### config.mk
export PLATFORM = ihp-sg13g2
export DESIGN_NAME = mem_wb_stage
export DESIGN_NICKNAME = d
export VERILOG_FILES = /design/src/rtl/mem_wb_stage_pkg.sv /design/src/rtl/mem_wb_reg.sv /design/src/rtl/mem_wb_stage.sv
export SDC_FILE = /design/constraint.sdc
export NUM_CORES = 1
export LEC_CHECK = 0
export BUFFER_PORTS_ARGS = -buffer_cell sg13g2_buf_2
export CAP_MARGIN = 20
export CORE_MARGIN = 25
export CORE_UTILIZATION = 40
export DETAILED_ROUTE_END_ITERATION = 8
export PLACE_DENSITY = 0.73
export SLEW_MARGIN = 20
export SYNTH_ARGS = -nofsm -noshare
export SYNTH_HDL_FRONTEND = slang
export SYNTH_HIERARCHICAL = 1
export SYNTH_SLANG_ARGS = --single-unit
### constraint.sdc
create_clock -name clk -period 1.45 [get_ports clk]
set_input_delay 0.29 -clock clk [delete_from_list [all_inputs] [get_ports clk]]
set_output_delay 0.29 -clock clk [all_outputs]
set_load 0.1 [all_outputs]
### src/rtl/mem_wb_stage_pkg.sv
// Shared types for the memory-access / write-back stage: FSM states, datapath
// widths and the write-back bundle seen by the register file and forwarding.
package mem_wb_stage_pkg;
  localparam int DATA_W = 32;
  localparam int ADDR_W = 32;
  localparam int REG_W  = 4;

  typedef enum logic {IDLE, BUSY} state_t;

  typedef struct packed {
    logic              en;
    logic [REG_W-1:0]  dest;
    logic [DATA_W-1:0] data;
  } wb_t;
endpackage

### src/rtl/mem_wb_reg.sv
// MEM/WB pipeline register: enable is reloaded every cycle, index/data only
// change when a real write-back is loaded so bubbles keep the last value.
module mem_wb_reg #(
  parameter int DATA_W = 32,
  parameter int REG_W  = 4
) (
  input  logic              clk,
  input  logic              rst,
  input  logic              wb_en_d,
  input  logic [REG_W-1:0]  dest_d,
  input  logic [DATA_W-1:0] data_d,
  output logic              wb_en,
  output logic [REG_W-1:0]  dest,
  output logic [DATA_W-1:0] data
);
  always_ff @(posedge clk) begin
    if (rst) begin
      wb_en <= 1'b0;
      dest  <= '0;
      data  <= '0;
    end else begin
      wb_en <= wb_en_d;
      if (wb_en_d) begin
        dest <= dest_d;
        data <= data_d;
      end
    end
  end
endmodule

### src/rtl/mem_wb_stage.sv
// Memory-access stage + MEM/WB register. Loads/stores use a req/ready handshake
// and freeze upstream while outstanding. Optional abort timer: MEM_TIMEOUT_EN.
module mem_wb_stage
  import mem_wb_stage_pkg::*;
#(
  parameter int DATA_W  = mem_wb_stage_pkg::DATA_W,
  parameter int ADDR_W  = mem_wb_stage_pkg::ADDR_W,
  parameter int REG_W   = mem_wb_stage_pkg::REG_W,
  parameter int TIMEOUT = 16
) (
  input  logic              clk,
  input  logic              rst,
  input  logic              ex_valid,
  input  logic              ex_wb_en,
  input  logic              ex_mem_r_en,
  input  logic              ex_mem_w_en,
  input  logic [DATA_W-1:0] ex_alu_res,
  input  logic [DATA_W-1:0] ex_st_val,
  input  logic [REG_W-1:0]  ex_dest,
  output logic              freeze,
  output logic              mem_req,
  output logic              mem_we,
  output logic [ADDR_W-1:0] mem_addr,
  output logic [DATA_W-1:0] mem_wdata,
  input  logic              mem_ready,
  input  logic [DATA_W-1:0] mem_rdata,
  output logic              writeBackEn,
  output logic [REG_W-1:0]  Dest_wb,
  output logic [DATA_W-1:0] Result_WB,
  output logic              mem_err
);
  localparam int CNT_W = $clog2(TIMEOUT + 1);

  state_t            state;
  logic              is_mem;
  logic              abort;
  logic              wb_en_d;
  logic [DATA_W-1:0] wb_data_d;

  assign is_mem = ex_mem_r_en | ex_mem_w_en;

`ifdef MEM_TIMEOUT_EN
  logic [CNT_W-1:0] cnt;
  // Abort fires on the TIMEOUT-th BUSY cycle; a same-cycle ready still wins.
  assign abort = (state == BUSY) && !mem_ready && (cnt == CNT_W'(TIMEOUT - 1));
`else
  logic [CNT_W-1:0] unused_cnt_w;
  assign unused_cnt_w = CNT_W'(TIMEOUT);
  assign abort   = 1'b0;
  assign mem_err = 1'b0;
`endif

  always_comb begin
    freeze    = 1'b0;
    wb_en_d   = 1'b0;
    wb_data_d = ex_alu_res;
    case (state)
      IDLE: begin
        freeze  = ex_valid & is_mem;
        wb_en_d = ex_valid & ~is_mem & ex_wb_en;
      end
      BUSY: begin
        freeze    = ~mem_ready & ~abort;
        wb_en_d   = mem_ready & ~mem_we & ex_wb_en;
        wb_data_d = mem_rdata;
      end
      default: ;
    endcase
  end

  always_ff @(posedge clk) begin
    if (rst) begin
      state     <= IDLE;
      mem_req   <= 1'b0;
      mem_we    <= 1'b0;
      mem_addr  <= '0;
      mem_wdata <= '0;
`ifdef MEM_TIMEOUT_EN
      mem_err   <= 1'b0;
      cnt       <= '0;
`endif
    end else begin
`ifdef MEM_TIMEOUT_EN
      mem_err <= 1'b0;
`endif
      case (state)
        IDLE: begin
          if (ex_valid && is_mem) begin
            state     <= BUSY;
            mem_req   <= 1'b1;
            mem_we    <= ex_mem_w_en;
            mem_addr  <= ADDR_W'(ex_alu_res);
            mem_wdata <= ex_st_val;
`ifdef MEM_TIMEOUT_EN
            cnt       <= '0;
`endif
          end
        end
        BUSY: begin
          // Request fields stay put until completion; the next op can only
          // be accepted from IDLE, so requests never overlap.
          if (mem_ready || abort) begin
            state   <= IDLE;
            mem_req <= 1'b0;
          end
`ifdef MEM_TIMEOUT_EN
          if (abort) mem_err <= 1'b1;
          else       cnt     <= cnt + 1'b1;
`endif
        end
        default: state <= IDLE;
      endcase
    end
  end

  mem_wb_reg #(.DATA_W(DATA_W), .REG_W(REG_W)) u_wb_reg (
    .clk     (clk),
    .rst     (rst),
    .wb_en_d (wb_en_d),
    .dest_d  (ex_dest),
    .data_d  (wb_data_d),
    .wb_en   (writeBackEn),
    .dest    (Dest_wb),
    .data    (Result_WB)
  );
endmodule

After elaboration in Yosys (flattened, before gate mapping)
Index checks and enable logic that the tools add are counted.
{ "totals": {"reg_bits": 104} }
{ "classes": {"muxes": 9, "reduce_logical": 3, "n_eq_ne": 2, "n_bitwise": 10} }
{ "op_table": {"columns": ["cell", "n"], "rows": [
  ["$mux 32", 1],
  ["$pmux 1 s2", 4],
  ["$and 1x1->1", 5],
  ["$mux 1", 4],
  ["$ne 2x2->1 const B", 2],
  ["$not 1->1", 4],
  ["$reduce_and 2->1", 2],
  ["$logic_and 1x1->1", 1],
  ["$or 1x1->1", 1]
]} }

Logic depth before layout (Yosys ltp)
Gate-level depths: netlist of run 1.
{ "depth": {"depth_word": 5, "depth_mapped": 8} }

Cells and area by module
Netlist of run 1, hierarchy kept.
{ "by_module_without_submodules": {"columns": ["module", "n_inst", "area_each_um2", "seq_area_each_um2", "cells_each"], "rows": [
  ["mem_wb_stage", 1, 6813.0, 3282.2, 337],
  ["mem_wb_reg", 1, 3287.7, 1812.6, 159]
]} }

Worst setup path after synthesis of run 1
No wires, ideal clock.
{ "synth_path": {"path_type": "input-to-output", "start": "input port ex_mem_w_en", "end": "output port freeze", "setup_slack_ns": 0.208, "required_ns": 1.160, "cell_stages": 3, "arrival_time_ns": 0.952, "cell_sequence": "nor2_1 > nand2b_1 > nand2_1"} }
{ "synth_via": {"elab_chain_len": 3} }
{ "synth_lines": {"columns": ["item", "line", "source"], "rows": [
  ["start, declared", "mem_wb_stage.sv:16", "input logic ex_mem_w_en,"],
  ["$or 1x1->1", "mem_wb_stage.sv:40", "assign is_mem = ex_mem_r_en | ex_mem_w_en;"],
  ["$and 1x1->1", "mem_wb_stage.sv:59", "freeze = ex_valid & is_mem;"],
  ["$pmux 1 s2", "mem_wb_stage.sv:57", "case (state)"],
  ["end, declared", "mem_wb_stage.sv:20", "output logic freeze,"]
]} }
No other way between the ends.

Worst setup path in the final report of run 1
{ "layout_path": {"start": "register state", "end": "register u_wb_reg.data[27]"} }
{ "layout_via": {"word_cells_on_any_way": 3, "cone_classes": "2 x mux; 1 x bitwise"} }
{ "layout_lines": {"columns": ["item", "line", "source"], "rows": [
  ["start, declared", "mem_wb_stage.sv:34", "state_t state;"],
  ["start signal, assigned", "mem_wb_stage.sv:73", "state <= IDLE;"],
  ["start signal, assigned", "mem_wb_stage.sv:89", "state <= BUSY;"],
  ["start signal, assigned", "mem_wb_stage.sv:103", "state <= IDLE;"],
  ["$mux 32", "mem_wb_stage.sv:57", null],
  ["net wb_data_d[27]", "mem_wb_stage.sv:38", "logic [DATA_W-1:0] wb_data_d;"],
  ["end signal, assigned", "mem_wb_reg.sv:25", "data <= data_d;"],
  ["end, declared", "mem_wb_reg.sv:14", "output logic [DATA_W-1:0] data"]
]} }
The timed path passes the listed nets, and every way through them passes these cells.
A chain may end at the register's enable or synchronous reset.

==> run_results.csv, run 1 <==
group,metric,value,unit
sta,final.setup.tns,0,ns
clocking,clkTransAtPathRegs,0.03,ns
finish,fin_util,54.6,%
logic_synthesis,yosys.area.top_type_share,50.4,%
finish,antenna_cells,0,
floorplanning,num_tap_cells,0,
floorplanning,die_area,43600,um2
clocking,cts_setup_buffers,0,
global_route,grt_pass1_wl,32.9,mm
sta,holdWs,0.168,ns
placement,dpl.cell_count,838,
placement,io_buffers,210,
worst_hold_path,hp-start,"ex_dest[1]",
route,final_antenna_net_count,0,
run_status,failed_checks,"fanout limit",
sta,finalClockSkew,0.00390,ns
placement,gp_congestion,0.562,
floorplanning,io_pins,212,
power,ir_drop,4.63,mV
floorplanning,die_w,209,um
clocking,cts_resized,0,
logic_synthesis,synth.avg_cell_area,20.4,um2
clocking,cts_tree,"built",
run_status,outcome,"finished with violations",
power,p_leak,789,nW
route,dr_total_vias,4119,
run,drv_cap,0,
clocking,clk_latency,0.30,ns
logic_synthesis,synth_top_area_cell,"dfrbpq_1",
logic_synthesis,synth_cells,496,
sta,drv_slew,0,
route,wl_per_cell,25.6,um
critical_path,required,1.63,ns
finish,fin_cells,863,
sta,fin_crit,1.25,ns
critical_path,path_max_fanout,8,
clocking,cts_buffers,17,
logic_synthesis,ys_seq_area_share,50.4,%
route,first_pass_iters,4,
floorplanning,dieHeight,209,um
route,drc,0,
clocking,clkSinkCount,104,
sta,finalSetupViolations,0,
sta,rsz0062_at_grt,"no",
worst_hold_path,min_path_cells,3,
finish,layout-drive-gt1-share,32.7,%
critical_path,startpoint_type,"flop",
logic_synthesis,synth-main-ff-cell,"dfrbpq_1",
power,pwr_density_cell,591,nW/um2
global_route,overflow,0,
critical_path,r2r_cells,5,
finish,area_delta_synth_final,32.7,%
finish,fill_cells,1347,
worst_hold_path,hold_class,"in2reg",
logic_synthesis,synth_warnings,4,
critical_path,critical_path_class,"reg2reg",
floorplanning,initial_core_util,41.1,%
logic_synthesis,ys_top_cells_by_count,"nor2b_1 (131), dfrbpq_1 (104), mux2_1 (96)",
finish,nets,964,
logic_synthesis,synth_cell_types,20,
logic_synthesis,ys_ff_latch,104,
sta,post-route-period-util,86.3,%
floorplanning,rows,41,
global_route,grt_max_degree,17,
sta,slew_headroom,88.4,%
sta,clock.fmax,0.799,GHz
clocking,cts-root-buf,"buf_8",
route,drt_iter0_drc,110,
critical_path,cp.arrival,1.43,ns
global_route,antenna_found_initial,0,
critical_path,regToRegSetupSlack,0.20,ns
sta,finalHoldViolations,0,
placement,place_hpwl,18.7,mm
sta,drv_fanout,1,
critical_path,r2r_start,"state$_SDFF_PP0_",
floorplanning,coreArea,24500,um2
clocking,clk_path_buf_depth,2,
global_route,grt_pass1_vias,4505,
sta,worst_pin_slew,0.292,ns
placement,dp_worst_setup_slack,0.126,ns
route,viasPerCell,4.77,
clocking,htreeDepth,4,
logic_synthesis,synth_most_common_cell,"nor2b_1",
clocking,cts_hold_buf,0,
logic_synthesis,syn_area,10100,um2
sta,setup_slack,0.199,ns
critical_path,r2r_end,"u_wb_reg/data[27]$_SDFFE_PP0P_",
route,wl,22.1,mm
global_route,grt_usage,6.74,%
logic_synthesis,synth.area.top_cells,"dfrbpq_1 (50%), mux2_1 (17%), nor2b_1 (12%)",
worst_hold_path,min_to,"u_wb_reg/dest[1]$_SDFFE_PP0P_",
critical_path,cp-end-kind,"flop",
registers in the layout (all words and copies together), names as in the netlist:
register / count
u_wb_reg/dest: 4
mem_we: 1
state: 1
u_wb_reg/data: 32
mem_wdata: 32
u_wb_reg/wb_en: 1
mem_req: 1
mem_addr: 32
layout make-up:
class | instances | area [um2] | area share, %
tie | 105 | 762 | 5.68
timing repair buffer | 279 | 2590 | 19.4
clock inverter | 8 | 43.5 | 0.325
sequential | 104 | 5090 | 38.0
multi-input combinational | 348 | 4150 | 31.0
inverter | 2 | 10.9 | 0.0812
clock buffer | 17 | 749 | 5.59
layer usage:
| metal | global-route usage (%) | up-vias | wire length, um |
|---|---|---|---|
| Metal5 | 0 | - | 0 |
| Metal4 | 0 | 0 | 124 |
| Metal3 | 11.5 | 22 | 10400 |
| Metal2 | 15.9 | 1765 | 11600 |
| Metal1 | - | 2332 | - |
metrics by stage:
stage	total power, W	area (um2)
2_1_floorplan	0.00520	10800
3_3_place_gp	0.00546	12600
3_5_place_dp	0.00547	12600
4_1_cts	0.00800	13400
5_1_grt	0.00817	13400
6_report	0.00792	13400
placed cells by master, fill, tap and decap left out, types with 17 or more instances in the layout:
master	Yosys	routed
a21oi_2	33	33
buf_1	18	49
buf_16	11	17
buf_2	1	221
dfrbpq_1	104	104
mux2_1	96	96
nand2_1	38	38
nand2b_1	37	37
nor2b_1	131	131
tiehi	2	104
worst max path at each step:
stage	end	start	slack, ns
2_1_floorplan	freeze	ex_mem_w_en	0.21
3_3_place_gp	u_wb_reg/data[3]$_SDFFE_PP0P_	ex_mem_w_en	0.15
3_5_place_dp	u_wb_reg/data[10]$_SDFFE_PP0P_	ex_mem_w_en	0.13
4_1_cts	freeze	state$_SDFF_PP0_	0.16
5_1_grt	freeze	state$_SDFF_PP0_	0.07
6_report	u_wb_reg/data[27]$_SDFFE_PP0P_	state$_SDFF_PP0_	0.20
worst max-delay path, cell delays in order (launching register included):
cell,delay (ns)
dfrbpq_1,0.25
buf_1,0.27
buf_1,0.28
mux2_1,0.22
nand2_1,0.05
a21oi_2,0.06
logic make-up after synthesis:
family	count (synthesis)	synth area share, %
compound gates	41	5.50
buf+inv	41	8.26
flops	104	50.4
mux	96	17.2
other cells	3	0.216
simple gates	211	18.3
report_power, final:
part,switching [W],internal (W)
sequential,0.0000474,0.00407
clock,0.000829,0.00167
combinational,0.000827,0.000475
total,0.00170,0.00622
Power figures use the tool's default switching activity.
==> inputs of run 2 (changes only) <==
--- a/config.mk
+++ b/config.mk
@@ -10,9 +10,8 @@
 export CORE_MARGIN = 25
 export CORE_UTILIZATION = 40
 export DETAILED_ROUTE_END_ITERATION = 8
-export PLACE_DENSITY = 0.73
+export PLACE_DENSITY = 0.74
 export SLEW_MARGIN = 20
 export SYNTH_ARGS = -nofsm -noshare
 export SYNTH_HDL_FRONTEND = slang
-export SYNTH_HIERARCHICAL = 1
 export SYNTH_SLANG_ARGS = --single-unit
==> run 2 against run 1 <==
The run still ends with fanout limit unresolved. Global-route usage increased by 1.2 points. Setup slack got worse by 0.10 ns. Core utilization increased by 1.4 points. Critical path type is now reg2out.
==> run_results.csv, run 2 <==
group,metric,value,unit
power,pwr_density_cell,615,nW/um2
logic_synthesis,synth.avg_cell_area,18.6,um2
logic_synthesis,synthXorXnorAreaFrac,0,%
placement,dp_worst_setup_slack,0.150,ns
global_route,overflow,0,
floorplanning,rows,40,
route,first_pass_iters,4,
clocking,clk_latency,0.30,ns
finish,antenna_cells,0,
floorplanning,dieHeight,203,um
logic_synthesis,ys_ff_latch,104,
finish,area_delta_synth_final,37.5,%
finish,layout_commonest_cell,"buf_2",
clocking,clkTransAtPathRegs,0.03,ns
global_route,grt_usage,7.90,%
global_route,antenna_found_initial,0,
route,viasPerCell,5.07,
clocking,cts_buffers,17,
clocking,cts-root-buf,"buf_8",
power,ir_drop,9.73,mV
finish,layout-drive-gt1-share,33.6,%
floorplanning,io_pins,212,
critical_path,path_max_fanout,7,
sta,drv_fanout,1,
sta,finalHoldViolations,0,
logic_synthesis,synth_mux_area_share,6.20,%
logic_synthesis,synth_cells,505,
sta,rsz0062_at_grt,"no",
power,p_leak,704,nW
clocking,clk_path_buf_depth,2,
route,dr_wl_metal4,297,um
critical_path,regToRegSetupSlack,0.24,ns
floorplanning,initial_core_util,40.7,%
logic_synthesis,synth_warnings,1,
worst_hold_path,hold_class,"in2reg",
critical_path,crit_path_start,"state$_SDFF_PP0_",
sta,post-route-period-util,93.3,%
route,drc,0,
route,final_antenna_net_count,0,
clocking,clkSinkCount,104,
global_route,grt_max_degree,17,
run_status,outcome,"finished with violations",
logic_synthesis,synth_comb_area_leader,"simple AND/OR/NAND/NOR gates",
route,dr_wl_metal3,12.0,mm
global_route,grt_pass1_vias,4945,
route,drt_iter0_drc,164,
floorplanning,num_tap_cells,0,
logic_synthesis,synth_compound_area_share,12.2,%
finish,multi_input_area,3570,um2
clocking,cts_hold_buf,0,
floorplanning,die_w,203,um
floorplanning,die_area,41200,um2
sta,drv_slew,0,
critical_path,cp-end-kind,"primary output",
sta,worst_pin_slew,0.252,ns
sta,clock.fmax,0.739,GHz
sta,finalSetupViolations,0,
finish,seq_area,5100,um2
placement,gp_congestion,0.610,
logic_synthesis,synth-main-ff-cell,"dfrbpq_1",
finish,top_regs,"mem_addr: 32 flops, mem_wdata: 32 flops, u_wb_reg.data: 32 flops",
critical_path,crit_path_end,"freeze",
floorplanning,coreArea,23000,um2
finish,fill_cells,1294,
route,wl,24.5,mm
placement,io_buffers,210,
critical_path,critical_path_class,"reg2out",
logic_synthesis,ys_top_cells_by_count,"nand2_1 (130), dfrbpq_1 (104), a21oi_1 (75)",
critical_path,required,1.16,ns
logic_synthesis,syn_area,9370,um2
logic_synthesis,yosys.area_share.simple,19.7,%
critical_path,r2r_end,"mem_addr[10]$_SDFFE_PP0P_",
clocking,cts_setup_buffers,0,
logic_synthesis,yosys.area.top_type_share,54.4,%
route,highest_layer,"Metal4",
logic_synthesis,synth_most_common_cell,"nand2_1",
critical_path,r2r_cells,6,
route,dr_total_vias,4487,
route,wl_per_cell,27.7,um
logic_synthesis,synth_cell_types,25,
route,wl_metal2,12.1,mm
sta,setup_slack,0.0968,ns
clocking,cts_tree,"built",
critical_path,startpoint_type,"flop",
placement,place_area,12100,um2
finish,fin_area,12900,um2
sta,fin_crit,1.35,ns
clocking,cts_resized,0,
finish,final_cell_mix,"buf_2 (219), nand2_1 (129), tiehi (104)",
sta,finalClockSkew,0.00243,ns
finish,nets,986,
global_route,grt_pass1_wl,36.1,mm
critical_path,r2r_start,"state$_SDFF_PP0_",
critical_path,cp.arrival,1.06,ns
logic_synthesis,synth_top_area_cell,"dfrbpq_1",
clocking,htreeDepth,4,
logic_synthesis,synth.area.top_cells,"dfrbpq_1 (54%), nand2_1 (10%), a21oi_1 (7.3%)",
placement,place_hpwl,20.7,mm
run_status,failed_checks,"fanout limit",
logic_synthesis,ys_seq_area_share,54.4,%
run,drv_cap,0,
sta,slew_headroom,90.0,%
==> run 2: cell types whose count changed in the layout (fill, tap and decap cells not counted), moves of 7 or more <==
cell	change
nor2b_1	-129
nor3_1	+39
a21oi_1	+70
nand2b_1	-37
nand2_1	+91
a21oi_2	-7
buf_1	+27
mux2_1	-64
nor3_2	+26
==> run 2: cell type report <==
type / count / share of cell area (%)
tie cells: 105 / 5.91
inverters: 3 / 0.239
clock inverters: 8 / 0.338
multi-input cells: 350 / 27.7
repair buffers: 298 / 20.4
flip-flops and latches: 104 / 39.5
clock buffers: 17 / 5.81
==> run 2: cell families (layout without fill, tap and decap cells) <==
group / after synthesis / after routing
simple gates: 208 / 208
compound gates: 110 / 110
flops: 104 / 104
buf+inv: 49 / 326
mux: 32 / 32
other cells: 2 / 105
==> run 2: report_power, final <==
group | internal, W | switching, W | total (W)
Clock | 0.00167 | 0.000839 | 0.00251
Sequential | 0.00408 | 0.0000589 | 0.00414
Combinational | 0.000353 | 0.000925 | 0.00128
==> run 2: layer usage <==
metal / up-vias / GRT usage, %
Metal1: 2455 / -
Metal2: 1980 / 17.9
Metal3: 52 / 14.1
Metal4: 0 / 0
Metal5: - / 0
==> run 2: how the worst min path moves through the flow <==
| stage | startpoint | to | depth (start not counted) |
|---|---|---|---|
| after global placement | u_wb_reg.data[24]$_SDFFE_PP0P_ | u_wb_reg.data[24]$_SDFFE_PP0P_ | 2 |
| after global routing | ex_alu_res[30] | mem_addr[30]$_SDFFE_PP0P_ | 3 |
| after floorplan | ex_alu_res[0] | mem_addr[0]$_SDFFE_PP0P_ | 2 |
| final | ex_st_val[23] | mem_wdata[23]$_SDFFE_PP0P_ | 3 |
| after CTS | ex_alu_res[30] | mem_addr[30]$_SDFFE_PP0P_ | 3 |
| after detailed placement | u_wb_reg.data[23]$_SDFFE_PP0P_ | u_wb_reg.data[23]$_SDFFE_PP0P_ | 2 |
==> run 2: worst max-delay path, stage by stage, from the launching register on <==
cell,delay [ns]
dfrbpq_2,0.25
nor2b_2,0.12
nand2_2,0.11
o21ai_1,0.13
buf_16,0.16
==> run 2: per-stage QoR <==
| stage | util, % | hold slack (ns) | setup TNS [ns] | cells | total power, W |
|---|---|---|---|---|---|
| 2_1_floorplan | - | 0.396 | -0.0255 | 608 | 0.00513 |
| 3_3_place_gp | 52.6 | 0.280 | 0 | 860 | 0.00544 |
| 6_report | 56.0 | 0.162 | 0 | 885 | 0.00793 |
| 3_5_place_dp | 52.6 | 0.284 | 0 | 860 | 0.00546 |
| 4_1_cts | 56.0 | 0.139 | 0 | 885 | 0.00799 |
| 5_1_grt | 56.0 | 0.136 | 0 | 885 | 0.00818 |
==> inputs of run 3 (changes only) <==
--- a/config.mk
+++ b/config.mk
@@ -5,12 +5,13 @@
 export SDC_FILE = /design/constraint.sdc
 export NUM_CORES = 1
 export LEC_CHECK = 0
+export ABC_AREA = 1
 export BUFFER_PORTS_ARGS = -buffer_cell sg13g2_buf_2
 export CAP_MARGIN = 20
 export CORE_MARGIN = 25
 export CORE_UTILIZATION = 40
 export DETAILED_ROUTE_END_ITERATION = 8
-export PLACE_DENSITY = 0.74
+export PLACE_DENSITY = 0.73
 export SLEW_MARGIN = 20
 export SYNTH_ARGS = -nofsm -noshare
 export SYNTH_HDL_FRONTEND = slang
==> run 3 against run 2 <==
The run still ends with fanout limit unresolved. Fmax rose by 1.9%. Setup slack improved by 0.025 ns. Non-clock buffer count fell by 19. Synthesized cell count rose by 21%. Largest cell class unchanged. Critical endpoint unchanged. Combinational power rose by 20%. Sequential power rose by 1%.
==> run_results.csv, run 3 <==
group,metric,value,unit
run_status,outcome,"finished with violations",
run_status,failed_checks,"fanout limit",
route,wl,24.6,mm
logic_synthesis,synth.area.top_cells,"dfrbpq_1 (53%), a21oi_1 (6.3%), o21ai_1 (6.0%)",
logic_synthesis,ys_top_cells_by_count,"dfrbpq_1 (104), nand2_1 (73), inv_1 (71)",
critical_path,required,1.16,ns
sta,post-route-period-util,91.6,%
logic_synthesis,synth_cells,610,
critical_path,cp_cell_sequence,"nor2_2 > nand2b_1 > buf_2 > nand2_2 > buf_8",
logic_synthesis,syn_area,9670,um2
floorplanning,rows,40,
critical_path,path_max_fanout,7,
logic_synthesis,ys_ff_latch,104,
critical_path,startpoint_type,"flop",
clocking,cts_tree,"built",
clocking,htreeDepth,4,
critical_path,critPathSlowestCell,"dfrbpq_1",
floorplanning,die_area,42200,um2
floorplanning,io_pins,212,
clocking,clkTransAtPathRegs,0.03,ns
route,wl_per_cell,25.4,um
sta,drv_fanout,1,
power,pwr_density_cell,624,nW/um2
logic_synthesis,synth-main-ff-cell,"dfrbpq_1",
global_route,antenna_found_initial,0,
worst_hold_path,hold_class,"in2reg",
route,final_antenna_net_count,0,
clocking,cts_buffers,17,
logic_synthesis,ys_seq_area_share,52.7,%
clocking,cts-root-buf,"buf_8",
floorplanning,dieHeight,205,um
logic_synthesis,synth.avg_cell_area,15.9,um2
sta,finalClockSkew,0.00182,ns
finish,nets,1071,
critical_path,critical_path_class,"reg2out",
critical_path,cp-end-kind,"primary output",
route,dr_total_vias,4725,
finish,layout_commonest_cell,"buf_2",
critical_path,cp.arrival,1.04,ns
power,ir_drop,10.1,mV
logic_synthesis,synth_top_area_cell,"dfrbpq_1",
sta,holdWs,0.153,ns
global_route,grt_pass1_vias,4992,
finish,fill_cells,1368,
finish,top_regs,"mem_addr: 32 flops, mem_wdata: 32 flops, u_wb_reg.data: 32 flops",
critical_path,regToRegSetupSlack,0.21,ns
run,drv_cap,0,
sta,finalSetupViolations,0,
floorplanning,die_w,205,um
clocking,cts_setup_buffers,0,
logic_synthesis,yosys.area.top_type_share,52.7,%
clocking,clk_path_buf_depth,2,
finish,antenna_cells,0,
sta,finalHoldViolations,0,
global_route,grt_max_degree,17,
logic_synthesis,synth_cell_types,21,
power,p_leak,715,nW
global_route,grt_usage,7.82,%
clocking,clk_latency,0.29,ns
route,first_pass_iters,4,
sta,fin_crit,1.33,ns
finish,area_delta_synth_final,36.4,%
sta,final.setup.tns,0,ns
global_route,overflow,0,
sta,worst_pin_slew,0.239,ns
placement,place_hpwl,20.8,mm
route,viasPerCell,4.87,
placement,gp_congestion,0.589,
route,drt_iter0_drc,247,
global_route,grt_pass1_wl,36.2,mm
sta,rsz0062_at_grt,"no",
placement,io_buffers,210,
floorplanning,initial_core_util,41.3,%
critical_path,slowest_delay,0.24,ns
floorplanning,coreArea,23400,um2
finish,final_cell_mix,"buf_2 (220), dfrbpq_1 (104), tiehi (104)",
logic_synthesis,synth_most_common_cell,"dfrbpq_1",
sta,slew_headroom,90.5,%
route,drc,0,
floorplanning,num_tap_cells,0,
sta,drv_slew,0,
sta,clock.fmax,0.753,GHz
logic_synthesis,synth_warnings,1,
finish,layout-drive-gt1-share,32.1,%
clocking,clkSinkCount,104,
## run 3: cell types whose count changed after synthesis, sizes merged, moves of 32 or more
cell    change
a21oi      -34
inv        +68
mux2       -32
nand2      -54
nand2b     +37
nand3      +33
nor2b      +79
nor3       -64
o21ai      +57
## run 3: worst max-delay path, delay by kind of cell, from the launching register on
kind	cells	cell delay, ns
and+or+nand+nor	3	0.25
buffers and inverters	2	0.24
DFF	1	0.24
## run 3: worst paths after layout
path / cells past startpoint / startpoint / to
max: 5 / state$_SDFF_PP0_ / freeze
min: 2 / rst / mem_req$_SDFFE_PP0P_
max reg2reg: 8 / state$_SDFF_PP0_ / u_wb_reg.data[31]$_SDFFE_PP0P_
min reg2reg: 2 / mem_wdata[26]$_SDFFE_PP0P_ / mem_wdata[26]$_SDFFE_PP0P_
## run 3: layout make-up
type	instances	area (um2)	area share, %
timing repair buffer	279	2540	19.3
tie	105	762	5.78
multi-input combinational	386	3610	27.4
clock inverter	8	43.5	0.330
clock buffer	17	749	5.68
inverter	71	386	2.93
sequential	104	5090	38.6
## run 3: per-layer routing
metal	global-route usage, %	routed length (um)
Metal5	0	12
Metal4	0	407
Metal3	13.2	11500
Metal2	18.6	12800
## run 3: what timing repair did
item | 4_1_cts | 5_1_grt
endpoints found under the setup margin | 0 | 1
resized for setup | 0 | 1
hold buffers | 0 | 0
## run 3: cells by family after synthesis
family / share of synthesized area (%)
AO/OA/AOI/OAI: 12.3
buffers and inverters: 9.87
flip-flops: 52.7
other: 0.150
AND/OR/NAND/NOR: 25.0
## run 3: metrics by stage
step	power (W)	instance area [um2]	setup WS [ns]	utilization, %	cells
2_1_floorplan	0.00538	10400	0.135	-	713
3_3_place_gp	0.00576	12400	0.208	52.9	945
3_5_place_dp	0.00577	12400	0.184	52.9	945
4_1_cts	0.00830	13200	0.00985	56.3	970
5_1_grt	0.00852	13200	0.00448	56.3	970
6_report	0.00824	13200	0.122	56.3	970
## run 3: power breakdown
part,internal (W),switching [W],total (W)
Sequential,0.00413,0.0000637,0.00420
Combinational,0.000428,0.00111,0.00154
Clock,0.00167,0.000834,0.00250
